This design was run with a modified .lib file in place of the original IHP SG13G2 PDK's. Gate delays, capacitances and power were changed (see the excerpt below), so these are not the results of the original IHP SG13G2. The PDK's .lef, .gds and wire RC files are unchanged.

[config.mk]
export PLATFORM = ihp-sg13g2
export DESIGN_NAME = mov_engine
export DESIGN_NICKNAME = d
export VERILOG_FILES = /design/src/rtl/mix_pkg.sv /design/src/rtl/mov_addr_gen.sv /design/src/rtl/mov_engine.sv
export SDC_FILE = /design/constraint.sdc
export NUM_CORES = 1
export LEC_CHECK = 0
export ABC_AREA = 1
export CAP_MARGIN = 30
export CORE_MARGIN = 20
export CORE_UTILIZATION = 52
export CTS_BUF_LIST = sg13g2_buf_4
export CTS_CLUSTER_SIZE = 5
export DETAILED_ROUTE_END_ITERATION = 7
export DONT_BUFFER_PORTS = 1
export LIB_FILES = /design/modified/sg13g2_stdcell_typ_1p20V_25C.lib
export PLACE_DENSITY = 0.72
export SLEW_MARGIN = 20
export SYNTH_ARGS = -nofsm -noshare
export SYNTH_HDL_FRONTEND = slang
export SYNTH_SLANG_ARGS = --single-unit
export TNS_END_PERCENT = 100
[constraint.sdc]
create_clock -name i_clk -period 1.9 [get_ports i_clk]
set_input_delay 0.285 -clock i_clk [delete_from_list [all_inputs] [get_ports i_clk]]
set_output_delay 0.285 -clock i_clk [all_outputs]
set_load 0.05 [all_outputs]
[src/rtl/mix_pkg.sv]
// mix_pkg: shared definitions for the MIX core datapath blocks.
//   WORD_W / ADDR_W / LEN_W : default word, address and move-length widths
//   mov_state_e             : block-move engine sequencing states
//   mix_word_t              : one MIX word (sign + 5 x 6-bit bytes)
package mix_pkg;

    localparam int WORD_W = 31;
    localparam int ADDR_W = 12;
    localparam int LEN_W  = 6;

    typedef enum logic [2:0] {
        S_IDLE,
        S_READ,
        S_WAIT,
        S_WRITE,
        S_FIN
    } mov_state_e;

    typedef logic [WORD_W-1:0] mix_word_t;

endpackage

[src/rtl/mov_addr_gen.sv]
// mov_addr_gen: holds the captured move descriptor (src/dst base, length,
// direction) and the word index, and forms the current source/destination
// addresses combinationally from the registered index.
// Optional feature macro: MOV_BACKWARD_EN (adds i_dir and index reversal).
// Ports:
//   i_clk, i_rst_n   clock, synchronous active-low reset
//   i_load           capture descriptor, clear index
//   i_inc            advance index by one word
//   i_src/i_dst/i_len descriptor inputs (i_dir when MOV_BACKWARD_EN)
//   o_src_addr       src + k
//   o_dst_addr       dst + k
//   o_dst_end        dst + len (modulo 2^ADDR_W)
//   o_last           current index is the final word
module mov_addr_gen
    import mix_pkg::*;
#(
    parameter int ADDR_W = mix_pkg::ADDR_W,
    parameter int LEN_W  = mix_pkg::LEN_W
) (
    input  logic              i_clk,
    input  logic              i_rst_n,
    input  logic              i_load,
    input  logic              i_inc,
    input  logic [ADDR_W-1:0] i_src,
    input  logic [ADDR_W-1:0] i_dst,
    input  logic [LEN_W-1:0]  i_len,
`ifdef MOV_BACKWARD_EN
    input  logic              i_dir,
`endif
    output logic [ADDR_W-1:0] o_src_addr,
    output logic [ADDR_W-1:0] o_dst_addr,
    output logic [ADDR_W-1:0] o_dst_end,
    output logic              o_last
);

    logic [ADDR_W-1:0] r_src;
    logic [ADDR_W-1:0] r_dst;
    logic [LEN_W-1:0]  r_len;
    logic [LEN_W-1:0]  r_idx;
    logic [LEN_W-1:0]  w_k;
`ifdef MOV_BACKWARD_EN
    logic              r_dir;
`endif

    always_ff @(posedge i_clk) begin
        if (!i_rst_n) begin
            r_src <= '0;
            r_dst <= '0;
            r_len <= '0;
            r_idx <= '0;
`ifdef MOV_BACKWARD_EN
            r_dir <= 1'b0;
`endif
        end else if (i_load) begin
            r_src <= i_src;
            r_dst <= i_dst;
            r_len <= i_len;
            r_idx <= '0;
`ifdef MOV_BACKWARD_EN
            r_dir <= i_dir;
`endif
        end else if (i_inc) begin
            r_idx <= r_idx + LEN_W'(1);
        end
    end

    // Descending walks the block from its top word down so an overlapping
    // copy with dst > src never reads a word it has already overwritten.
`ifdef MOV_BACKWARD_EN
    assign w_k = r_dir ? (r_len - LEN_W'(1) - r_idx) : r_idx;
`else
    assign w_k = r_idx;
`endif

    assign o_src_addr = r_src + ADDR_W'(w_k);
    assign o_dst_addr = r_dst + ADDR_W'(w_k);
    assign o_dst_end  = r_dst + ADDR_W'(r_len);
    assign o_last     = ((r_idx + LEN_W'(1)) == r_len);

endmodule

[src/rtl/mov_engine.sv]
// mov_engine: MIX MOVE block-copy engine. Copies len words from src to dst
// through one shared synchronous memory port, one word at a time:
// READ (1 cycle), WAIT (RD_LAT cycles), WRITE (1 cycle).
// Optional feature macro: MOV_BACKWARD_EN (i_dir port, descending copies).
// Ports:
//   i_clk, i_rst_n        clock, synchronous active-low reset
//   i_start               move request, honoured only in IDLE
//   i_src, i_dst, i_len   move descriptor (i_dir when MOV_BACKWARD_EN)
//   o_busy                move in progress (READ/WAIT/WRITE)
//   o_done                one-cycle completion pulse
//   o_dst_out             dst + len, valid with o_done and held after
//   o_mem_addr            memory address, 0 when no strobe is active
//   o_mem_re/i_mem_rdata  read strobe / data (valid RD_LAT cycles later)
//   o_mem_we/o_mem_wdata  write strobe / data
module mov_engine
    import mix_pkg::*;
#(
    parameter int WORD_W = mix_pkg::WORD_W,
    parameter int ADDR_W = mix_pkg::ADDR_W,
    parameter int LEN_W  = mix_pkg::LEN_W,
    parameter int RD_LAT = 1
) (
    input  logic              i_clk,
    input  logic              i_rst_n,
    input  logic              i_start,
    input  logic [ADDR_W-1:0] i_src,
    input  logic [ADDR_W-1:0] i_dst,
    input  logic [LEN_W-1:0]  i_len,
`ifdef MOV_BACKWARD_EN
    input  logic              i_dir,
`endif
    output logic              o_busy,
    output logic              o_done,
    output logic [ADDR_W-1:0] o_dst_out,
    output logic [ADDR_W-1:0] o_mem_addr,
    output logic              o_mem_re,
    input  logic [WORD_W-1:0] i_mem_rdata,
    output logic              o_mem_we,
    output logic [WORD_W-1:0] o_mem_wdata
);

    localparam int CNT_W = (RD_LAT > 1) ? $clog2(RD_LAT) : 1;

    mov_state_e        r_state;
    logic [CNT_W-1:0]  r_wcnt;
    logic [WORD_W-1:0] r_hold;
    logic [ADDR_W-1:0] r_dst_out;

    logic              w_load;
    logic              w_inc;
    logic              w_last;
    logic [ADDR_W-1:0] w_src_addr;
    logic [ADDR_W-1:0] w_dst_addr;
    logic [ADDR_W-1:0] w_dst_end;

    assign w_load = (r_state == S_IDLE) && i_start;
    assign w_inc  = (r_state == S_WRITE);

    mov_addr_gen #(
        .ADDR_W (ADDR_W),
        .LEN_W  (LEN_W)
    ) u_addr_gen (
        .i_clk      (i_clk),
        .i_rst_n    (i_rst_n),
        .i_load     (w_load),
        .i_inc      (w_inc),
        .i_src      (i_src),
        .i_dst      (i_dst),
        .i_len      (i_len),
`ifdef MOV_BACKWARD_EN
        .i_dir      (i_dir),
`endif
        .o_src_addr (w_src_addr),
        .o_dst_addr (w_dst_addr),
        .o_dst_end  (w_dst_end),
        .o_last     (w_last)
    );

    always_ff @(posedge i_clk) begin
        if (!i_rst_n) begin
            r_state   <= S_IDLE;
            r_wcnt    <= '0;
            r_hold    <= '0;
            r_dst_out <= '0;
        end else begin
            case (r_state)
                S_IDLE: begin
                    if (i_start) begin
                        if (i_len == '0) begin
                            // Empty move: dst + 0 is just the requested dst.
                            r_dst_out <= i_dst;
                            r_state   <= S_FIN;
                        end else begin
                            r_state <= S_READ;
                        end
                    end
                end
                S_READ: begin
                    r_wcnt  <= CNT_W'(RD_LAT - 1);
                    r_state <= S_WAIT;
                end
                S_WAIT: begin
                    // Read data lands in the last WAIT cycle.
                    if (r_wcnt == '0) begin
                        r_hold  <= i_mem_rdata;
                        r_state <= S_WRITE;
                    end else begin
                        r_wcnt <= r_wcnt - CNT_W'(1);
                    end
                end
                S_WRITE: begin
                    if (w_last) begin
                        r_dst_out <= w_dst_end;
                        r_state   <= S_FIN;
                    end else begin
                        r_state <= S_READ;
                    end
                end
                S_FIN:   r_state <= S_IDLE;
                default: r_state <= S_IDLE;
            endcase
        end
    end

    // Outputs decode straight from the state flop, so reset forces every
    // strobe low on the same edge that aborts the move.
    assign o_busy      = (r_state == S_READ) || (r_state == S_WAIT) || (r_state == S_WRITE);
    assign o_done      = (r_state == S_FIN);
    assign o_dst_out   = r_dst_out;
    assign o_mem_re    = (r_state == S_READ);
    assign o_mem_we    = (r_state == S_WRITE);
    assign o_mem_addr  = (r_state == S_READ)  ? w_src_addr :
                         (r_state == S_WRITE) ? w_dst_addr : '0;
    assign o_mem_wdata = (r_state == S_WRITE) ? r_hold : '0;

endmodule
[ihp-sg13g2_excerpts/config.mk]
# From ihp-sg13g2/config.mk (excerpt)
# The design's config.mk overrides what is set with ?=.
export DONT_USE_CELLS += \
sg13g2_lgcp_1 \
sg13g2_sighold \
sg13g2_slgcp_1 \
sg13g2_dfrbp_2
export MIN_ROUTING_LAYER    ?= Metal2
export MAX_ROUTING_LAYER    ?= Metal5
[ihp-sg13g2_excerpts/tech.lef]
# From ihp-sg13g2/lef/sg13g2_tech.lef (excerpt)
LAYER Metal1
  TYPE ROUTING ;
  DIRECTION HORIZONTAL ;
  PITCH 0.42 ;
  WIDTH 0.16 ;
END Metal1
LAYER Metal2
  TYPE ROUTING ;
  DIRECTION VERTICAL ;
  PITCH 0.48 ;
  WIDTH 0.20 ;
END Metal2
LAYER Metal3
  TYPE ROUTING ;
  DIRECTION HORIZONTAL ;
  PITCH 0.42 ;
  WIDTH 0.20 ;
END Metal3
LAYER Metal4
  TYPE ROUTING ;
  DIRECTION VERTICAL ;
  PITCH 0.48 ;
  WIDTH 0.20 ;
END Metal4
LAYER Metal5
  TYPE ROUTING ;
  DIRECTION HORIZONTAL ;
  PITCH 0.42 ;
  WIDTH 0.20 ;
END Metal5
# From ihp-sg13g2/lef/sg13g2_stdcell.lef (excerpt)
SITE CoreSite
  CLASS CORE ;
  SIZE 0.48 BY 3.78 ;
END CoreSite
[ihp-sg13g2_excerpts/setRC.tcl]
# From ihp-sg13g2/setRC.tcl (excerpt)
# kohm/um and pF/um, for estimates until the routed wires are extracted.
set_layer_rc -layer Metal2 -resistance 2.53519E-03 -capacitance 1.69121E-04
set_layer_rc -layer Metal3 -resistance 1.54329E-03 -capacitance 1.82832E-04
set_layer_rc -layer Metal4 -resistance 6.31424E-04 -capacitance 1.66454E-04
set_layer_rc -layer Metal5 -resistance 6.84051E-04 -capacitance 8.57431E-05
set_wire_rc -signal -resistance 2.07259E-03 -capacitance 1.73072E-04
set_wire_rc -clock -resistance 2.48603E-03 -capacitance 1.44812E-04
[ihp-sg13g2_excerpts/modified/cells.lib]
/* modified .lib: these are not the original PDK's values */
/* Excerpt of the modified library that the flow read. It holds, for a selection of cell families,
   the type with the most total area after synthesis (run 1). Some cells of the worst setup path
   after layout (run 1) are included. Some of that path's arcs have their delay table, with only the
   index points near the path's slews and loads. The other tables are samples, cut to their first
   index points. Everything else is left out. */
/* /design/modified/sg13g2_stdcell_typ_1p20V_25C.lib (modified) */
library (sg13g2_stdcell_typ_1p20V_25C) {
  delay_model : table_lookup;
  capacitive_load_unit (1,pf);
  leakage_power_unit : "1pW";
  time_unit : "1ns";
  voltage_unit : "1V";
  nom_voltage : 1.2;
  power_lut_template (POWER_7x7ds1) {
    variable_1 : input_transition_time;
    variable_2 : total_output_net_capacitance;
  }
  lu_table_template (TIMING_DELAY_7x7ds1) {
    variable_1 : input_net_transition;
    variable_2 : total_output_net_capacitance;
  }
  power_lut_template (passive_POWER_7x1ds1) {
    variable_1 : input_transition_time;
  }
  cell (sg13g2_a21oi_1) {
    area : 9.072;
    cell_leakage_power : 183.163;
    pin (Y) {
      direction : "output";
      function : "!((A1*A2)+B1)";
      max_capacitance : 0.3;
      internal_power () {
        related_pin : "B1";
        rise_power (POWER_7x7ds1) {
          index_1 ("0.0186, 0.0966");
          index_2 ("0.001, 0.0234");
          values ( \
            "0.00143311, 0.00171904", \
            "0.00139512, 0.00156001" \
          );
        }
      }
    }
    pin (A1) {
      direction : "input";
      capacitance : 0.00295364;
      rise_capacitance : 0.0029262;
      fall_capacitance : 0.00298108;
    }
    pin (A2) {
      direction : "input";
      capacitance : 0.0029885;
      rise_capacitance : 0.0030339;
      fall_capacitance : 0.0029431;
    }
    pin (B1) {
      direction : "input";
      capacitance : 0.00282072;
      rise_capacitance : 0.00288982;
      fall_capacitance : 0.00275163;
    }
  }
  cell (sg13g2_a21oi_2) {
    area : 14.5152;
    pin (Y) {
      direction : "output";
      function : "!((A1*A2)+B1)";
      max_capacitance : 0.6;
      timing () {
        related_pin : "A2";
        timing_sense : negative_unate;
        timing_type : combinational;
        cell_fall (TIMING_DELAY_7x7ds1) {
          index_1 ("0.0186, 0.0966");
          index_2 ("0.001, 0.0468, 0.078");
          values ( \
            "0.0386888, 0.131029, 0.191962", \
            "0.0652655, 0.166546, 0.227963" \
          );
        }
      }
    }
    pin (A1) {
      direction : "input";
      capacitance : 0.00569678;
      rise_capacitance : 0.00564295;
      fall_capacitance : 0.0057506;
    }
    pin (A2) {
      direction : "input";
      capacitance : 0.00595867;
      rise_capacitance : 0.00604793;
      fall_capacitance : 0.00586942;
    }
    pin (B1) {
      direction : "input";
      capacitance : 0.00552731;
      rise_capacitance : 0.00566602;
      fall_capacitance : 0.00538859;
    }
  }
  cell (sg13g2_buf_1) {
    area : 7.2576;
    cell_leakage_power : 159.96;
    pin (X) {
      direction : "output";
      function : "A";
      max_capacitance : 0.3;
    }
    pin (A) {
      direction : "input";
      capacitance : 0.00221812;
      rise_capacitance : 0.00224688;
      fall_capacitance : 0.00218937;
    }
  }
  cell (sg13g2_buf_8) {
    area : 23.5872;
    pin (X) {
      direction : "output";
      function : "A";
      max_capacitance : 2.4;
      timing () {
        related_pin : "A";
        timing_sense : positive_unate;
        timing_type : combinational;
        cell_rise (TIMING_DELAY_7x7ds1) {
          index_1 ("0.0186, 0.0966");
          index_2 ("0.001, 0.1872, 0.312");
          values ( \
            "0.0743076, 0.171186, 0.229529", \
            "0.124592, 0.223034, 0.281179" \
          );
        }
      }
    }
    pin (A) {
      direction : "input";
      capacitance : 0.00839446;
      rise_capacitance : 0.00853467;
      fall_capacitance : 0.00825427;
    }
  }
  cell (sg13g2_dfrbpq_1) {
    area : 48.9888;
    cell_leakage_power : 587.093;
    pin (Q) {
      direction : "output";
      function : "IQ";
      max_capacitance : 0.3;
    }
    pin (CLK) {
      direction : "input";
      capacitance : 0.00326822;
      rise_capacitance : 0.00350383;
      fall_capacitance : 0.00299334;
      internal_power () {
        rise_power (passive_POWER_7x1ds1) {
          index_1 ("0.0186, 0.0966, 0.174");
          values ( \
            "0.00972118, 0.00938124, 0.00940447" \
          );
        }
      }
    }
    pin (D) {
      direction : "input";
      capacitance : 0.00167515;
      rise_capacitance : 0.00166325;
      fall_capacitance : 0.00168707;
    }
    pin (RESET_B) {
      direction : "input";
      capacitance : 0.00600226;
      rise_capacitance : 0.00601398;
      fall_capacitance : 0.00599249;
    }
    ff (IQ,IQN) {
      clear : "RESET_B'";
      clocked_on : "CLK";
      next_state : "D";
    }
  }
  cell (sg13g2_dfrbpq_2) {
    area : 50.8032;
    pin (Q) {
      direction : "output";
      function : "IQ";
      max_capacitance : 0.6;
      timing () {
        related_pin : "CLK";
        timing_sense : non_unate;
        timing_type : rising_edge;
        cell_rise (TIMING_DELAY_7x7ds1) {
          index_1 ("0.0186, 0.0966");
          index_2 ("0.001, 0.0468");
          values ( \
            "0.177528, 0.2536", \
            "0.21733, 0.293392" \
          );
        }
      }
    }
    pin (CLK) {
      direction : "input";
      capacitance : 0.00327929;
      rise_capacitance : 0.0035153;
      fall_capacitance : 0.00300394;
    }
    pin (D) {
      direction : "input";
      capacitance : 0.00167947;
      rise_capacitance : 0.00166773;
      fall_capacitance : 0.00169122;
    }
    pin (RESET_B) {
      direction : "input";
      capacitance : 0.00605425;
      rise_capacitance : 0.00606647;
      fall_capacitance : 0.00604407;
    }
    ff (IQ,IQN) {
      clear : "RESET_B'";
      clocked_on : "CLK";
      next_state : "D";
    }
  }
  cell (sg13g2_inv_1) {
    area : 5.4432;
    cell_leakage_power : 81.2741;
    pin (Y) {
      direction : "output";
      function : "!(A)";
      max_capacitance : 0.3;
      timing () {
        related_pin : "A";
        timing_sense : negative_unate;
        timing_type : combinational;
        cell_fall (TIMING_DELAY_7x7ds1) {
          index_1 ("0.0186, 0.0966, 0.174");
          index_2 ("0.001, 0.0234");
          values ( \
            "0.0178954, 0.0649334", \
            "0.0357158, 0.106065", \
            "0.0453661, 0.136706" \
          );
        }
      }
    }
    pin (A) {
      direction : "input";
      capacitance : 0.00260938;
      rise_capacitance : 0.00265647;
      fall_capacitance : 0.0025623;
    }
  }
  cell (sg13g2_nand2_1) {
    area : 7.2576;
    cell_leakage_power : 170.616;
    pin (Y) {
      direction : "output";
      function : "!(A*B)";
      max_capacitance : 0.3;
    }
    pin (A) {
      direction : "input";
      capacitance : 0.00251076;
      rise_capacitance : 0.00254705;
      fall_capacitance : 0.00247447;
    }
    pin (B) {
      direction : "input";
      capacitance : 0.00259096;
      rise_capacitance : 0.00269355;
      fall_capacitance : 0.00248837;
    }
  }
  cell (sg13g2_nand2_2) {
    area : 10.8864;
    pin (Y) {
      direction : "output";
      function : "!(A*B)";
      max_capacitance : 0.6;
      timing () {
        related_pin : "A";
        timing_sense : negative_unate;
        timing_type : combinational;
        cell_fall (TIMING_DELAY_7x7ds1) {
          index_1 ("0.0186, 0.0966");
          index_2 ("0.001, 0.0468");
          values ( \
            "0.0421937, 0.1953", \
            "0.0739696, 0.258225" \
          );
        }
      }
    }
    pin (A) {
      direction : "input";
      capacitance : 0.00486471;
      rise_capacitance : 0.00494527;
      fall_capacitance : 0.00478416;
    }
    pin (B) {
      direction : "input";
      capacitance : 0.00497042;
      rise_capacitance : 0.00517851;
      fall_capacitance : 0.00476234;
    }
  }
  cell (sg13g2_nor2_1) {
    area : 7.2576;
    cell_leakage_power : 121.898;
    pin (Y) {
      direction : "output";
      function : "!(A+B)";
      max_capacitance : 0.3;
      internal_power () {
        related_pin : "B";
        rise_power (POWER_7x7ds1) {
          index_1 ("0.0186, 0.0966");
          index_2 ("0.001, 0.0234");
          values ( \
            "0.00173909, 0.00206437", \
            "0.00167415, 0.00186717" \
          );
        }
      }
    }
    pin (A) {
      direction : "input";
      capacitance : 0.00237173;
      rise_capacitance : 0.0023495;
      fall_capacitance : 0.00239396;
    }
    pin (B) {
      direction : "input";
      capacitance : 0.00227687;
      rise_capacitance : 0.00233436;
      fall_capacitance : 0.00221937;
    }
  }
  cell (sg13g2_nor2_2) {
    area : 10.8864;
    pin (Y) {
      direction : "output";
      function : "!(A+B)";
      max_capacitance : 0.3;
      timing () {
        related_pin : "B";
        timing_sense : negative_unate;
        timing_type : combinational;
        cell_rise (TIMING_DELAY_7x7ds1) {
          index_1 ("0.0186, 0.0966");
          index_2 ("0.001, 0.0234");
          values ( \
            "0.0462807, 0.147983", \
            "0.0768615, 0.198531" \
          );
        }
      }
    }
    pin (A) {
      direction : "input";
      capacitance : 0.00452659;
      rise_capacitance : 0.00449093;
      fall_capacitance : 0.00456225;
    }
    pin (B) {
      direction : "input";
      capacitance : 0.00437137;
      rise_capacitance : 0.00448587;
      fall_capacitance : 0.00425686;
    }
  }
  cell (sg13g2_o21ai_1) {
    area : 9.072;
    cell_leakage_power : 162.099;
    pin (Y) {
      direction : "output";
      function : "!((A1+A2)*B1)";
      max_capacitance : 0.3;
      timing () {
        related_pin : "A2";
        timing_sense : negative_unate;
        timing_type : combinational;
        cell_fall (TIMING_DELAY_7x7ds1) {
          index_1 ("0.0186, 0.0966, 0.174");
          index_2 ("0.001, 0.0234");
          values ( \
            "0.0428614, 0.145704", \
            "0.0681965, 0.183928", \
            "0.0820457, 0.215441" \
          );
        }
      }
    }
    pin (A1) {
      direction : "input";
      capacitance : 0.00370871;
      rise_capacitance : 0.0038106;
      fall_capacitance : 0.00360681;
    }
    pin (A2) {
      direction : "input";
      capacitance : 0.00367466;
      rise_capacitance : 0.00388029;
      fall_capacitance : 0.00346903;
    }
    pin (B1) {
      direction : "input";
      capacitance : 0.00353059;
      rise_capacitance : 0.00362958;
      fall_capacitance : 0.0034316;
    }
  }
  cell (sg13g2_or2_1) {
    area : 9.072;
    cell_leakage_power : 211.407;
    pin (X) {
      direction : "output";
      function : "(A+B)";
      max_capacitance : 0.3;
      timing () {
        related_pin : "A";
        timing_sense : positive_unate;
        timing_type : combinational;
        cell_fall (TIMING_DELAY_7x7ds1) {
          index_1 ("0.0186, 0.0966");
          index_2 ("0.001, 0.0234");
          values ( \
            "0.0899465, 0.152655", \
            "0.118425, 0.181931" \
          );
        }
      }
    }
    pin (A) {
      direction : "input";
      capacitance : 0.00264156;
      rise_capacitance : 0.00263145;
      fall_capacitance : 0.00265166;
    }
    pin (B) {
      direction : "input";
      capacitance : 0.00245792;
      rise_capacitance : 0.00251339;
      fall_capacitance : 0.00240244;
    }
  }
  cell (sg13g2_tiehi) {
    area : 7.2576;
    cell_leakage_power : 68.518;
    pin (L_HI) {
      direction : "output";
      function : "1";
    }
  }
  cell (sg13g2_xnor2_1) {
    area : 14.5152;
    cell_leakage_power : 194.767;
    pin (Y) {
      direction : "output";
      function : "!(A^B)";
      max_capacitance : 0.3;
      timing () {
        related_pin : "A";
        timing_sense : non_unate;
        timing_type : combinational;
        cell_rise (TIMING_DELAY_7x7ds1) {
          index_1 ("0.0186, 0.0966, 0.174");
          index_2 ("0.001, 0.0234");
          values ( \
            "0.0870338, 0.298264", \
            "0.1311, 0.349733", \
            "0.158476, 0.394187" \
          );
        }
      }
    }
    pin (A) {
      direction : "input";
      capacitance : 0.00505961;
      rise_capacitance : 0.00508948;
      fall_capacitance : 0.00502974;
    }
    pin (B) {
      direction : "input";
      capacitance : 0.00457948;
      rise_capacitance : 0.00459865;
      fall_capacitance : 0.00456031;
    }
  }
}
# results with the modified .lib
# [Word level (Yosys, flattened, before mapping)]
# Index checks and enable logic that the tools add are counted.
[op_classes] addsub=5 eq_ne=9 muxes=14 bitwise_logic=2 n_reduce_logical=11
[op_table] cell="12-bit two-way mux" n=5
[op_table] cell="12-bit by 6-bit adder with 12-bit output" n=3
[op_table] cell="31-bit two-way mux" n=1
[op_table] cell="12-bit one-hot mux with 2 select lines" n=1
[op_table] cell="3-bit two-way mux" n=4
[op_table] cell="3-bit one-hot mux with 4 select lines" n=1
[op_table] cell="6-bit by 1-bit adder with 6-bit output, second input constant" n=1
[op_table] cell="3-bit by 2-bit == test with 1-bit output, second input constant" n=2
[op_table] cell="6-bit == test" n=1
[op_table] cell="6-bit logical NOT" n=1
[op_table] cell="2-bit by 1-bit != test with 1-bit output, second input constant" n=2
[op_table] cell="2-bit != test, second input constant" n=2
[op_table] cell="2-bit AND reduction" n=2
[op_table] cell="4-bit AND reduction" n=1
[op_table] cell="2-bit nonzero test" n=2
[op_table] cell="3-bit by 1-bit == test with 1-bit output, second input constant" n=1
[op_table] cell="3-bit == test, second input constant" n=1
[op_table] cell="3-bit logical NOT" n=1
[op_table] cell="1-bit logical OR" n=2
[op_table] cell="1-bit NOT" n=2
[op_table] cell="1-bit one-hot mux with 2 select lines" n=1
[op_table] cell="2-bit OR reduction" n=1
[op_table] cell="1-bit logical AND" n=1
[op_table] cell="1-bit two-way mux" n=1
[op_table] cell="1-bit subtractor, second input constant" n=1
[totals] register_bits=83 in_bits=64 output_inout_bits=59 word_cells=49

# [Logic depth before layout (Yosys ltp)]
# Gate-level depths: netlist (run 1).
[depth] ltp_word=4 depth_mapped=18 ltp_nobuf=17

# [By module]
# Synthesis (run 1) repeated with hierarchy kept, for this count alone.
[unflattened] cells_unflattened=687 hier_area_um2=9168.2
[modules_own_cells] mod="mov_engine" n_inst=1 cells_per_inst=365 area_each_um2=4889.8 seq_area_each_um2=2253.5
[modules_own_cells] mod="mov_addr_gen" n_inst=1 cells_per_inst=322 area_each_um2=4278.4 seq_area_each_um2=1763.6

# [Worst setup path before layout (run 1)]
# No wires, ideal clock.
[synth_timing] path_type="reg2out" start="reg u_addr_gen.r_idx[0]" end="out o_mem_addr[11]" arrival_ns=1.932 t_required_ns=1.615 path_slack_ns=-0.317 path_stages_with_launch=16 n_path_buf=1 cell_sequence="dfrbpq_1 buf_8 nand2_1 inv_1 a21oi_2 o21ai_1 a21oi_1 nor2_1 inv_1 nand2_1 a21oi_2 nor3_2 nand4_1 a21oi_1 inv_1 o21ai_1"
[synth_between] elab_chain_cells=3 elab_cells_between_ends=4 cone_classes="add/sub: 2; mux: 2"
[synth_rtl] item="start: declaration" line="mov_addr_gen.sv:39" text="logic [LEN_W-1:0] r_idx;"
[synth_rtl] item="start signal: assignment" line="mov_addr_gen.sv:63" text="r_idx <= r_idx + LEN_W'(1);"
[synth_rtl] item="12-bit by 6-bit adder with 12-bit output" line="mov_addr_gen.sv:76" text="assign o_dst_addr = r_dst + ADDR_W'(w_k);"
[synth_rtl] item="12-bit two-way mux" line="mov_engine.sv:133" text="(r_state == S_WRITE) ? w_dst_addr : '0;"
[synth_rtl] item="12-bit two-way mux (*)" line="mov_engine.sv:132" text="assign o_mem_addr = (r_state == S_READ) ? w_src_addr :"
[synth_rtl] item="end: declaration" line="mov_engine.sv:35" text="output logic [ADDR_W-1:0] o_mem_addr,"
# Every way passes the cells marked *; elsewhere a longest branch is shown, timed or not.

# [Worst setup path in the final report (run 1)]
[layout_timing] start="reg u_addr_gen.r_idx[1]" end="out o_mem_addr[10]"
# The elaborated chain is that of the path after synthesis.

# [Use of the excerpt's cells after synthesis (run 1)]
[synth_cells_by_type] lib_cell="dfrbpq_1" n=82 area_um2=4017.1
[synth_cells_by_type] lib_cell="a21oi_1" n=90 area_um2=816.5
[synth_cells_by_type] lib_cell="nor2_1" n=99 area_um2=718.5
[synth_cells_by_type] lib_cell="inv_1" n=105 area_um2=571.5
[synth_cells_by_type] lib_cell="o21ai_1" n=53 area_um2=480.8
[synth_cells_by_type] lib_cell="xnor2_1" n=22 area_um2=319.3
[synth_cells_by_type] lib_cell="nand2_1" n=40 area_um2=290.3
[synth_cells_by_type] lib_cell="buf_1" n=31 area_um2=225.0
[synth_cells_by_type] lib_cell="nor2_2" n=16 area_um2=174.2
[synth_cells_by_type] lib_cell="a21oi_2" n=5 area_um2=72.6
[synth_cells_by_type] lib_cell="buf_8" n=2 area_um2=47.2
[synth_cells_by_type] lib_cell="or2_1" n=5 area_um2=45.4
[synth_cells_by_type] lib_cell="nand2_2" n=3 area_um2=32.7
[synth_cells_by_type] lib_cell="tiehi" n=1 area_um2=7.3
[synth_cells_by_type] lib_cell="other types (16)" n=104 area_um2=1044.9
[synth_cells_by_type] lib_cell="all cells" n=658 area_um2=8863.2

# [Cell delays on the worst setup path of the routed design (run 1)]
# With extracted wires. A load is pins plus wire; the timer also models wire resistance, so a delay can differ from the table's value at that load.
[layout_path_start] path_type="reg2out" launch_clk_at_ns=0.4023
[layout_path_arcs] lib_cell="dfrbpq_2" pins="CLK->Q" edges="rise->rise" wire_delay_in_ns=0.0000 in_slew_ns=0.0713 fanout=5 load_pF=0.0241 cell_delay_ns=0.2426 out_arrival_ns=0.6450
[layout_path_arcs] lib_cell="buf_1" pins="A->X" edges="rise->rise" wire_delay_in_ns=0.0002 in_slew_ns=0.0642 fanout=2 load_pF=0.0070 cell_delay_ns=0.1156 out_arrival_ns=0.7608
[layout_path_arcs] lib_cell="or2_1" pins="B->X" edges="rise->rise" wire_delay_in_ns=0.0000 in_slew_ns=0.0517 fanout=2 load_pF=0.0103 cell_delay_ns=0.0912 out_arrival_ns=0.8521
[layout_path_arcs] lib_cell="a21oi_2" pins="A1->Y" edges="rise->fall" wire_delay_in_ns=0.0001 in_slew_ns=0.0506 fanout=2 load_pF=0.0096 cell_delay_ns=0.0634 out_arrival_ns=0.9156
[layout_path_arcs] lib_cell="inv_2" pins="A->Y" edges="fall->rise" wire_delay_in_ns=0.0001 in_slew_ns=0.0484 fanout=1 load_pF=0.0066 cell_delay_ns=0.0299 out_arrival_ns=0.9456
[layout_path_arcs] lib_cell="a21oi_2" pins="A2->Y" edges="rise->fall" wire_delay_in_ns=0.0000 in_slew_ns=0.0232 fanout=2 load_pF=0.0108 cell_delay_ns=0.0600 out_arrival_ns=1.0056
[layout_path_arcs] lib_cell="a21oi_2" pins="A1->Y" edges="fall->rise" wire_delay_in_ns=0.0001 in_slew_ns=0.0501 fanout=2 load_pF=0.0095 cell_delay_ns=0.0746 out_arrival_ns=1.0803
[layout_path_arcs] lib_cell="inv_1" pins="A->Y" edges="rise->fall" wire_delay_in_ns=0.0001 in_slew_ns=0.0687 fanout=1 load_pF=0.0069 cell_delay_ns=0.0458 out_arrival_ns=1.1261
[layout_path_arcs] lib_cell="a21oi_2" pins="A1->Y" edges="fall->rise" wire_delay_in_ns=0.0001 in_slew_ns=0.0322 fanout=2 load_pF=0.0104 cell_delay_ns=0.0712 out_arrival_ns=1.1974
[layout_path_arcs] lib_cell="a21oi_2" pins="A1->Y" edges="rise->fall" wire_delay_in_ns=0.0001 in_slew_ns=0.0713 fanout=2 load_pF=0.0071 cell_delay_ns=0.0655 out_arrival_ns=1.2630
[layout_path_arcs] lib_cell="or2_1" pins="A->X" edges="fall->fall" wire_delay_in_ns=0.0000 in_slew_ns=0.0457 fanout=2 load_pF=0.0089 cell_delay_ns=0.1221 out_arrival_ns=1.3851
[layout_path_arcs] lib_cell="nor2_2" pins="B->Y" edges="fall->rise" wire_delay_in_ns=0.0001 in_slew_ns=0.0430 fanout=2 load_pF=0.0083 cell_delay_ns=0.0911 out_arrival_ns=1.4762
[layout_path_arcs] lib_cell="nand2_2" pins="A->Y" edges="rise->fall" wire_delay_in_ns=0.0001 in_slew_ns=0.0807 fanout=2 load_pF=0.0091 cell_delay_ns=0.0990 out_arrival_ns=1.5754
[layout_path_arcs] lib_cell="nor2_2" pins="B->Y" edges="fall->rise" wire_delay_in_ns=0.0001 in_slew_ns=0.0734 fanout=4 load_pF=0.0213 cell_delay_ns=0.1726 out_arrival_ns=1.7481
[layout_path_arcs] lib_cell="buf_1" pins="A->X" edges="rise->rise" wire_delay_in_ns=0.0002 in_slew_ns=0.1624 fanout=2 load_pF=0.0066 cell_delay_ns=0.1560 out_arrival_ns=1.9043
[layout_path_arcs] lib_cell="buf_1" pins="A->X" edges="rise->rise" wire_delay_in_ns=0.0000 in_slew_ns=0.0539 fanout=1 load_pF=0.0059 cell_delay_ns=0.1053 out_arrival_ns=2.0097
[layout_path_arcs] lib_cell="o21ai_1" pins="A2->Y" edges="rise->fall" wire_delay_in_ns=0.0001 in_slew_ns=0.0456 fanout=1 load_pF=0.0104 cell_delay_ns=0.0963 out_arrival_ns=2.1061
[layout_path_arcs] lib_cell="nand2_2" pins="A->Y" edges="fall->rise" wire_delay_in_ns=0.0002 in_slew_ns=0.1066 fanout=1 load_pF=0.0150 cell_delay_ns=0.1045 out_arrival_ns=2.2107
[layout_path_arcs] lib_cell="buf_8" pins="A->X" edges="rise->rise" wire_delay_in_ns=0.0003 in_slew_ns=0.0824 fanout=1 load_pF=0.0524 cell_delay_ns=0.1421 out_arrival_ns=2.3531
[layout_capture] arrival_ns=2.3540 t_required_ns=1.6150 path_slack_ns=-0.7390

# results with the modified .lib
==> impl_metrics.yaml, run 1 <==
setup_path:
  setup.worst_path.start: "u_addr_gen.r_idx[1]$_SDFFE_PP0P_"
  crit_path_end_kind: "output pin"
  crit_path_start_kind: "flip-flop"
  reg2regPathDepth: 19
  rr_endpoint: "o_dst_out[6]$_SDFFE_PN0P_"
  timing.critical_path.arrival_ps: 2350
  crit_type: "reg -> out"
  cp_data_required_time_ps: 1620
  crit_path_max_fanout: 5
  r2r-start: "u_addr_gen.r_idx[0]$_SDFFE_PP0P_"
  reg2reg_setup_slack_ps: -680
timing:
  max_freq_mhz: 379
  worst-slew-pin-transition_ps: 493
  grt_setup_unrepaired: "true"
  finalCriticalPeriod_ps: 2640
  finClkSkew_ps: 8.74
  drv_fanout: 1
  finalSetupTns_ps: -11650
  holdWs_ps: 55.2
  setup-violations-final: 24
  max-slew-margin-rel: 0.804
  post-route-period-util: 1.39
  finalHoldViolations: 0
  final_critical_path_setup_slack_ps: -739
  fin_max_slew_vios: 0
yosys:
  total_of_warnings_raised_by_yosys: 1
  synth_area_mm2: 0.00886
  synth_sequential_area_ratio: 0.453
  syn_avg_cell_area_um2: 13.5
  synth-seq-cells: 82
  syn_inst: 658
  synth.lib_cells_used.distinct: 30
floorplan:
  placement_rows: 33
  fp.dieArea_mm2: 0.0291
  io-pin-count: 123
  chipWidth_um: 171
  nWellTaps: 0
  coreArea_mm2: 0.0162
  initial_core_util: 0.546
  die_h_um: 171
cts:
  insertion_delay_ps: 410
  clk_root_buffer_cell: "buf_4"
  clock_tree.htree_level_count: 4
  cts_buffer_depth: 2
  cts.clk_slew.worst_paths_ps: 70
  cts_bufs_inserted: 17
  cts_sinks: 82
  cts_tree: "done"
cells_and_area:
  fin_nets: 1039
  drive_above_1_share: 0.228
  antennaDiodeCount: 0
  area_delta_synth_final_pct: 49.1
  fill_cells: 593
  sequential_cell_area_mm2: 0.00403
  layout.cells.most_common: "buf_1"
  mostFrequentLayoutCells: "117 x buf_1, 93 x inv_1, 93 x nor2_1"
  multi_input_comb_area_mm2: 0.00417
placement:
  port_buffers: 0
  place_worst_setup_slack_ps: -406
  place.gp.congestion: 0.573
  hpwlAfterDp_um: 15600
drt:
  total_wire_length_um: 23700
  ant_nets: 0
  detailedRoute.firstIterationViolations: 314
  route.detailed.vias_per_inst: 5.39
  detail_route.wl_per_cell_um: 24.0
  via_count: 5323
  drc: 0
  detail_route.first_pass.iterations: 4
pwr:
  leakage_nw: 412
  worst_ir_drop_vdd_v: 0.00617
  power-per-cell-area_mw_per_mm2: 499
worst_hold_path:
  worst_hold_startpoint: "i_src[10]"
  min-delay-path-class: "in -> reg"
  worstHoldPathCells: 2
  min_to: "u_addr_gen.r_src[10]$_SDFFE_PN0P_"
run_status:
  run_status: "finished, violations left"
  violated_checks: "fanout limit, setup timing"
grt:
  global_route.usage.total: 0.106
  antenna_found_initial: 0
  grt_pass1_wl_um: 34800
  maximum_number_of_pins_on_one_net_before_global_route_repair: 20
  via_count_of_the_first_global_routing_pass: 5274
  grt_total_ovfl: 0
job:
  timing.max_cap.violations: 0
-- per-layer routing --
layer / vias to the layer above / track usage / routed length [um]
Metal2: 2416 / 0.276 / 12800
Metal1: 2710 / - / -
Metal4: 0 / 0.00837 / 1400
Metal3: 197 / 0.155 / 9480
Metal5: - / 0 / 0
-- cell usage after synthesis, drive strengths merged --
master  count  area, um^2
nor2      115         893
inv       108         608
a21oi      95         889
dfrbpq     82        4020
o21ai      53         481
nand2      43         323
nor3       39         412
buf        36         305
nor2b      33         299
xnor2      22         319
nand3      11        99.8
nand2b      6        59.9
or2         5        45.4
a22oi       4        43.4
nand4       2        21.8
a221oi      1        14.5
nor4        1        10.9
tiehi       1        7.26
xor2        1        14.5
-- through the flow --
| stage | total power, mW | cells | cell area, um^2 | utilization |
|---|---|---|---|---|
| 6_report | 6.60 | 987 | 13200 | 0.814 |
| 3_5_place_dp | 4.97 | 863 | 11000 | 0.680 |
| 2_1_floorplan | 4.31 | 739 | 9480 | - |
| 4_1_cts | 6.37 | 980 | 12800 | 0.791 |
| 3_3_place_gp | 4.89 | 863 | 11000 | 0.680 |
| 5_1_grt | 6.93 | 987 | 13200 | 0.814 |
-- worst max-delay path, stage by stage, from the launching register on --
cell	delay, ps
dfrbpq_2	240
buf_1	120
or2_1	90
a21oi_2	60
inv_2	30
a21oi_2	60
a21oi_2	70
inv_1	50
a21oi_2	70
a21oi_2	70
or2_1	120
nor2_2	90
nand2_2	100
nor2_2	170
buf_1	160
buf_1	110
o21ai_1	100
nand2_2	100
buf_8	140
-- flip-flops by register name (all words and copies together), names as in the netlist --
signal,cells
u_addr_gen.r_len,6
u_addr_gen.r_idx,6
r_state,3
u_addr_gen.r_dst,12
r_hold,31
o_dst_out,12
u_addr_gen.r_src,12
-- cells by family after synthesis --
kind of cell              count (synthesis)  synth area share
and+or+nand+nor                         255             0.244
DFF                                      82             0.453
AOI/OAI and AO/OA                       153             0.161
other                                     1          0.000819
buffers and inverters                   144             0.103
xor gates and xnor gates                 23            0.0377
-- final cells by class --
cell class	instances	share of cell area
clock buffer	31	0.0340
inverter	108	0.0485
multi-input combinational	431	0.315
sequential	82	0.305
tie	82	0.0450
timing repair buffer	253	0.252
-- worst max path at each step --
stage | to | slack (ps) | cells after the start
final | o_mem_addr[10] | -740 | 18
after global routing | o_dst_out[6]$_SDFFE_PN0P_ | -930 | 19
after CTS | o_mem_addr[11] | -720 | 16
after detailed placement | o_dst_out[10]$_SDFFE_PN0P_ | -410 | 16
after global placement | o_mem_addr[11] | -270 | 15
after floorplan | o_mem_addr[11] | -260 | 15
-- power by group --
| group | total (mW) | internal (mW) | switching (mW) |
|---|---|---|---|
| clock network | 1.08 | 0.596 | 0.480 |
| logic | 2.39 | 1.06 | 1.33 |
| registers | 3.13 | 2.72 | 0.419 |
| total | 6.60 | 4.37 | 2.22 |
-- timing repair --
item,CTS,global route
hold buffers,53,4
setup buffers,36,13
resized for setup,60,63
endpoints found under the setup margin,57,76
hold endpoints to repair,35,4
pin swaps,22,21
(Power assumes the default switching activity.)
==> inputs of run 2 (changes only) <==
--- a/config.mk
+++ b/config.mk
@@ -9,7 +9,7 @@
 export CAP_MARGIN = 30
 export CORE_MARGIN = 20
 export CORE_UTILIZATION = 52
-export CTS_BUF_LIST = sg13g2_buf_4
+export CTS_BUF_LIST = sg13g2_buf_16
 export CTS_CLUSTER_SIZE = 5
 export DETAILED_ROUTE_END_ITERATION = 7
 export DONT_BUFFER_PORTS = 1
# results with the modified .lib
==> impl_metrics.yaml, run 2 (same netlist as run 1, synthesis figures left out) <==
run_status:
  run_status: "finished, violations left"
  violated_checks: "fanout limit, setup timing"
setup_path:
  crit_path_end_kind: "output pin"
  critical_path.cell_chain: "nand2_2 > inv_2 > a21oi_2 > o21ai_1 > a21oi_2 > nor2_2 > inv_2 > nand2_2 > a21oi_2 > nor3_2 > nand4_1 > buf_2 > nor2_1 > o21ai_1 > buf_8"
  crit_type: "reg -> out"
  worst_path_cell_with_the_longest_stage_delay: "nand4_1"
  timing.critical_path.mode_cell: "a21oi_2"
  cp_data_required_time_ps: 1620
  r2r-start: "u_addr_gen.r_idx[0]$_SDFFE_PP0P_"
  crit_path_max_incr_delay_ps: 230
  setup.worst_path.start: "u_addr_gen.r_idx[0]$_SDFFE_PP0P_"
  crit_path_max_fanout: 4
  crit_path_start_kind: "flip-flop"
  timing.critical_path.arrival_ps: 2220
pwr:
  fin_total_pwr_mw: 7.10
  power_switching_mw: 2.26
  power-per-cell-area_mw_per_mm2: 572
  cell_internal_pwr_mw: 4.84
  power_frac_comb: 0.284
  seq_power_share: 0.443
  leakage_nw: 443
  worst_ir_drop_vdd_v: 0.0115
  clock_share_of_power: 0.273
  power_switching_share: 0.318
timing:
  worst-slew-pin-transition_ps: 489
  finalCriticalPeriod_ps: 2510
  max_freq_mhz: 398
  final_critical_path_setup_slack_ps: -610
  fin_max_slew_vios: 0
  finalHoldViolations: 0
  setup-violations-final: 23
  max-slew-margin-rel: 0.805
  drv_fanout: 1
  finClkSkew_ps: 3.57
  grt_setup_unrepaired: "true"
  post-route-period-util: 1.32
grt:
  global_route.usage.total: 0.0990
  grt_pass1_wl_um: 32600
  antenna_found_initial: 0
  grt_total_ovfl: 0
  maximum_number_of_pins_on_one_net_before_global_route_repair: 33
  via_count_of_the_first_global_routing_pass: 5004
cts:
  cts.clk_slew.worst_paths_ps: 40
  clk_root_buffer_cell: "buf_16"
  cts_sinks: 82
  cts_bufs_inserted: 17
  cts_tree: "done"
  clock_tree.htree_level_count: 4
  cts_buffer_depth: 2
  insertion_delay_ps: 290
cells_and_area:
  layout.cells.most_common: "buf_1"
  flip_flop_count_of_the_largest_register_all_copies_and_words_added: 31
  fin_nets: 977
  stdcell_count: 925
  area_delta_synth_final_pct: 40.0
  mostFrequentLayoutCells: "126 x buf_1, 110 x inv_1, 93 x nor2_1"
  antennaDiodeCount: 0
  drive_above_1_share: 0.181
  max_flop_register: "r_hold"
  design_area_mm2: 0.0124
drt:
  detail_route.wl_per_cell_um: 22.3
  ant_nets: 0
  drc: 0
  detailedRoute.firstIterationViolations: 264
  detail_route.first_pass.iterations: 4
  total_wire_length_um: 20700
  via_count: 4968
  route.detailed.vias_per_inst: 5.37
floorplan:
  fp.dieArea_mm2: 0.0291
  chipWidth_um: 171
  nWellTaps: 0
  die_h_um: 171
  coreArea_mm2: 0.0162
  initial_core_util: 0.546
  placement_rows: 33
  io-pin-count: 123
placement:
  hpwlAfterDp_um: 15600
  place.detailed.instances: 863
  place.gp.congestion: 0.573
  port_buffers: 0
  postPlaceCellArea_mm2: 0.0110
worst_hold_path:
  worst_hold_startpoint: "i_rst_n"
  min-delay-path-class: "in -> reg"
job:
  timing.max_cap.violations: 0
[run 2: changes by cell type in the layout (fill, tap and decap cells not counted), moves of 4 or more]
cell,before,now
nor2b_2,30,8
nand2_1,28,32
buf_4,32,1
buf_1,117,126
buf_16,3,18
dlygate4sd3_1,56,0
nor2b_1,3,25
nand2_2,15,11
buf_2,25,16
inv_1,93,110
[run 2: power groups by stage]
stage | Clock, mW | Sequential (mW) | Combinational, mW
floorplan | 0 | 3.08 | 1.24
global route | 2.04 | 3.20 | 2.24
detailed placement | 0 | 3.16 | 1.81
global placement | 0 | 3.14 | 1.75
finish | 1.94 | 3.14 | 2.01
CTS | 1.97 | 3.14 | 1.95
[run 2: final cells by class]
cell class              instances  area, um^2
tie cells                      82         595
clock inverters                14        76.2
repair buffers                191        2230
multi-input cells             431        4080
fillers                       676        3810
clock buffers                  17         771
inverters                     108         635
flip-flops and latches         82        4020
[run 2: path summary, 6_finish.rpt]
| check | end | slack, ps | cells after the start |
|---|---|---|---|
| setup / recovery | o_mem_addr[11] | -610 | 15 |
| hold reg to reg | r_hold[16]$_SDFFE_PN0P_ | 340 | 2 |
| hold / removal | r_hold[10]$_SDFFE_PN0P_ | 80 | 2 |
| setup reg to reg | o_dst_out[7]$_SDFFE_PN0P_ | -490 | 18 |
[run 2: metal layers]
layer   routed length [um]  global-route usage  share of wire  up-vias
Metal5                  13                   0        0.00063        -
Metal4                 957             0.00458          0.046        3
Metal3                8710               0.150           0.42      175
Metal2               11000               0.255           0.53     2208
Metal1                   -                   -              -     2582
[run 2: worst max-delay path, delay by kind of cell (launching register included)]
family	cells	cell delay (ps)
compound gates	5	530
simple gates	6	770
buf+inv	4	430
flops	1	220
[run 2: stage by stage]
stage               hold slack, ps  setup WS, ps  utilization  TNS [ps]
global placement               334          -268        0.680     -2890
global route                  69.4          -783        0.765    -14540
finish                        84.3          -610        0.765     -9870
floorplan                      324          -258            -      -572
CTS                           70.4          -594        0.758    -10890
detailed placement             335          -406        0.680     -5200
[run 2: timing repair]
action	4_1_cts	5_1_grt
setup buffers	36	10
pin swaps	21	25
gates resized for setup	37	33
hold buffers	0	0
endpoints found under the setup margin	24	59
==> inputs of run 3 (changes only) <==
--- a/config.mk
+++ b/config.mk
@@ -15,6 +15,7 @@
 export DONT_BUFFER_PORTS = 1
 export LIB_FILES = /design/modified/sg13g2_stdcell_typ_1p20V_25C.lib
 export PLACE_DENSITY = 0.72
+export SETUP_SLACK_MARGIN = 0.5
 export SLEW_MARGIN = 20
 export SYNTH_ARGS = -nofsm -noshare
 export SYNTH_HDL_FRONTEND = slang
# results with the modified .lib
==> impl_metrics.yaml, run 3 (same netlist as run 1, synthesis figures left out) <==
timing:
  post-route-period-util: 1.50
  setup-violations-final: 40
  finClkSkew_ps: 18.1
  holdWs_ps: 71.4
  grt_setup_unrepaired: "true"
  max-slew-margin-rel: 0.802
  max_freq_mhz: 351
  finalHoldViolations: 0
  drv_fanout: 1
  finalCriticalPeriod_ps: 2850
  worst-slew-pin-transition_ps: 497
  fin_max_slew_vios: 0
  final_critical_path_setup_slack_ps: -948
drt:
  total_wire_length_um: 30800
  via_count: 6199
  route.metal4.wl_um: 4330
  detail_route.wl_per_cell_um: 30.9
  detailed_routing_wirelength_on_metal2_um: 15200
  ant_nets: 0
  drc: 0
  metal3RoutedLength_um: 11200
  route.detailed.vias_per_inst: 6.22
  detail_route.first_pass.iterations: 5
  detailedRoute.firstIterationViolations: 524
cts:
  insertion_delay_ps: 310
  clock_tree.htree_level_count: 4
  cts_tree: "done"
  cts_sinks: 82
  cts.clk_slew.worst_paths_ps: 40
  clk_root_buffer_cell: "buf_16"
  hold_buffers: 0
  cts_buffer_depth: 2
  cts_bufs_inserted: 17
cells_and_area:
  layout.cells.most_common: "buf_1"
  flip_flop_count_of_the_largest_register_all_copies_and_words_added: 31
  antennaDiodeCount: 0
  sequential_cell_area_mm2: 0.00403
  fill_cells: 383
  area_delta_synth_final_pct: 65.2
  multi_input_comb_area_mm2: 0.00461
  drive_above_1_share: 0.337
  mostFrequentLayoutCells: "155 x buf_1, 98 x inv_1, 82 x tiehi"
  max_flop_register: "r_hold"
  fin_nets: 1048
setup_path:
  setup.worst_path.start: "u_addr_gen.r_idx[0]$_SDFFE_PP0P_"
  reg2regPathDepth: 19
  timing.critical_path.arrival_ps: 2560
  crit_path_max_fanout: 3
  crit_path_start_kind: "flip-flop"
  reg2reg_setup_slack_ps: -900
  setup.worst_path.end: "o_mem_addr[5]"
  rr_endpoint: "o_dst_out[7]$_SDFFE_PN0P_"
  r2r-start: "u_addr_gen.r_idx[0]$_SDFFE_PP0P_"
  cp_data_required_time_ps: 1620
  crit_path_end_kind: "output pin"
  crit_type: "reg -> out"
grt:
  antenna_found_initial: 0
  global_route.usage.total: 0.112
  grt_pass1_wl_um: 36600
  maximum_number_of_pins_on_one_net_before_global_route_repair: 33
  via_count_of_the_first_global_routing_pass: 5437
  grt_total_ovfl: 0
floorplan:
  fp.dieArea_mm2: 0.0291
  die_h_um: 171
  io-pin-count: 123
  coreArea_mm2: 0.0162
  initial_core_util: 0.546
  placement_rows: 33
  nWellTaps: 0
  chipWidth_um: 171
placement:
  port_buffers: 0
  hpwlAfterDp_um: 16200
  place.gp.congestion: 0.565
pwr:
  fin_total_pwr_mw: 8.67
  power-per-cell-area_mw_per_mm2: 592
  leakage_nw: 391
  worst_ir_drop_vdd_v: 0.00721
job:
  timing.max_cap.violations: 0
worst_hold_path:
  min-delay-path-class: "in -> reg"
run_status:
  run_status: "finished, violations left"
  violated_checks: "fanout limit, setup timing"
[run 3: how the worst min path moves through the flow]
| stage | start | to | cells after the start | slack [ps] |
|---|---|---|---|---|
| floorplan | r_hold[30]$_SDFFE_PN0P_ | r_hold[30]$_SDFFE_PN0P_ | 2 | 320 |
| global placement | r_hold[29]$_SDFFE_PN0P_ | r_hold[29]$_SDFFE_PN0P_ | 2 | 330 |
| detailed placement | r_hold[10]$_SDFFE_PN0P_ | r_hold[10]$_SDFFE_PN0P_ | 2 | 330 |
| CTS | i_mem_rdata[25] | r_hold[25]$_SDFFE_PN0P_ | 2 | 60 |
| global route | i_mem_rdata[17] | r_hold[17]$_SDFFE_PN0P_ | 2 | 40 |
| finish | i_rst_n | r_hold[29]$_SDFFE_PN0P_ | 2 | 70 |
[run 3: power by group]
group | switching [mW] | internal, mW
clock | 0.652 | 1.33
sequential | 0.460 | 2.74
combinational | 1.76 | 1.73
[run 3: worst max-delay path: stages, from the launching register on]
cell      delay [ps]
dfrbpq_2         210
buf_1            110
nand2_2          100
inv_2             40
a21oi_2           60
o21ai_1          180
a21oi_2          100
nor2_2           110
inv_2             50
nand2_2           60
buf_1            140
buf_1            130
buf_1            120
buf_1            110
buf_1            110
nand2b_1         120
nand3_1          170
nand2_2          320
[run 3: layout make-up]
class | count | share of cell area
multi-input combinational | 431 | 0.315
sequential | 82 | 0.275
timing repair buffer | 262 | 0.266
clock buffer | 17 | 0.0527
inverter | 108 | 0.0454
tie | 82 | 0.0406
clock inverter | 14 | 0.00520
[run 3: metal layers]
layer / up-vias / share of wire / global-route usage
Metal1: 2737 / - / -
Metal2: 2884 / 0.49 / 0.305
Metal3: 572 / 0.36 / 0.151
Metal4: 6 / 0.14 / 0.0111
Metal5: - / 0.00026 / 0
[run 3: what timing repair did]
action	4_1_cts	5_1_grt
gates resized for setup	128	132
pin swaps	29	69
setup endpoints to repair	107	116
setup buffers	84	21
cloned	0	0
[run 3: metrics by stage]
stage	utilization	setup TNS (ps)	setup slack [ps]	instance area [um^2]	std cells
after floorplan	-	-613	-255	9800	739
after global placement	0.687	-4810	-347	11200	860
after detailed placement	0.687	-5880	-413	11200	860
after CTS	0.832	-10820	-561	13500	975
after global routing	0.902	-27080	-1120	14600	996
final	0.902	-20780	-948	14600	996
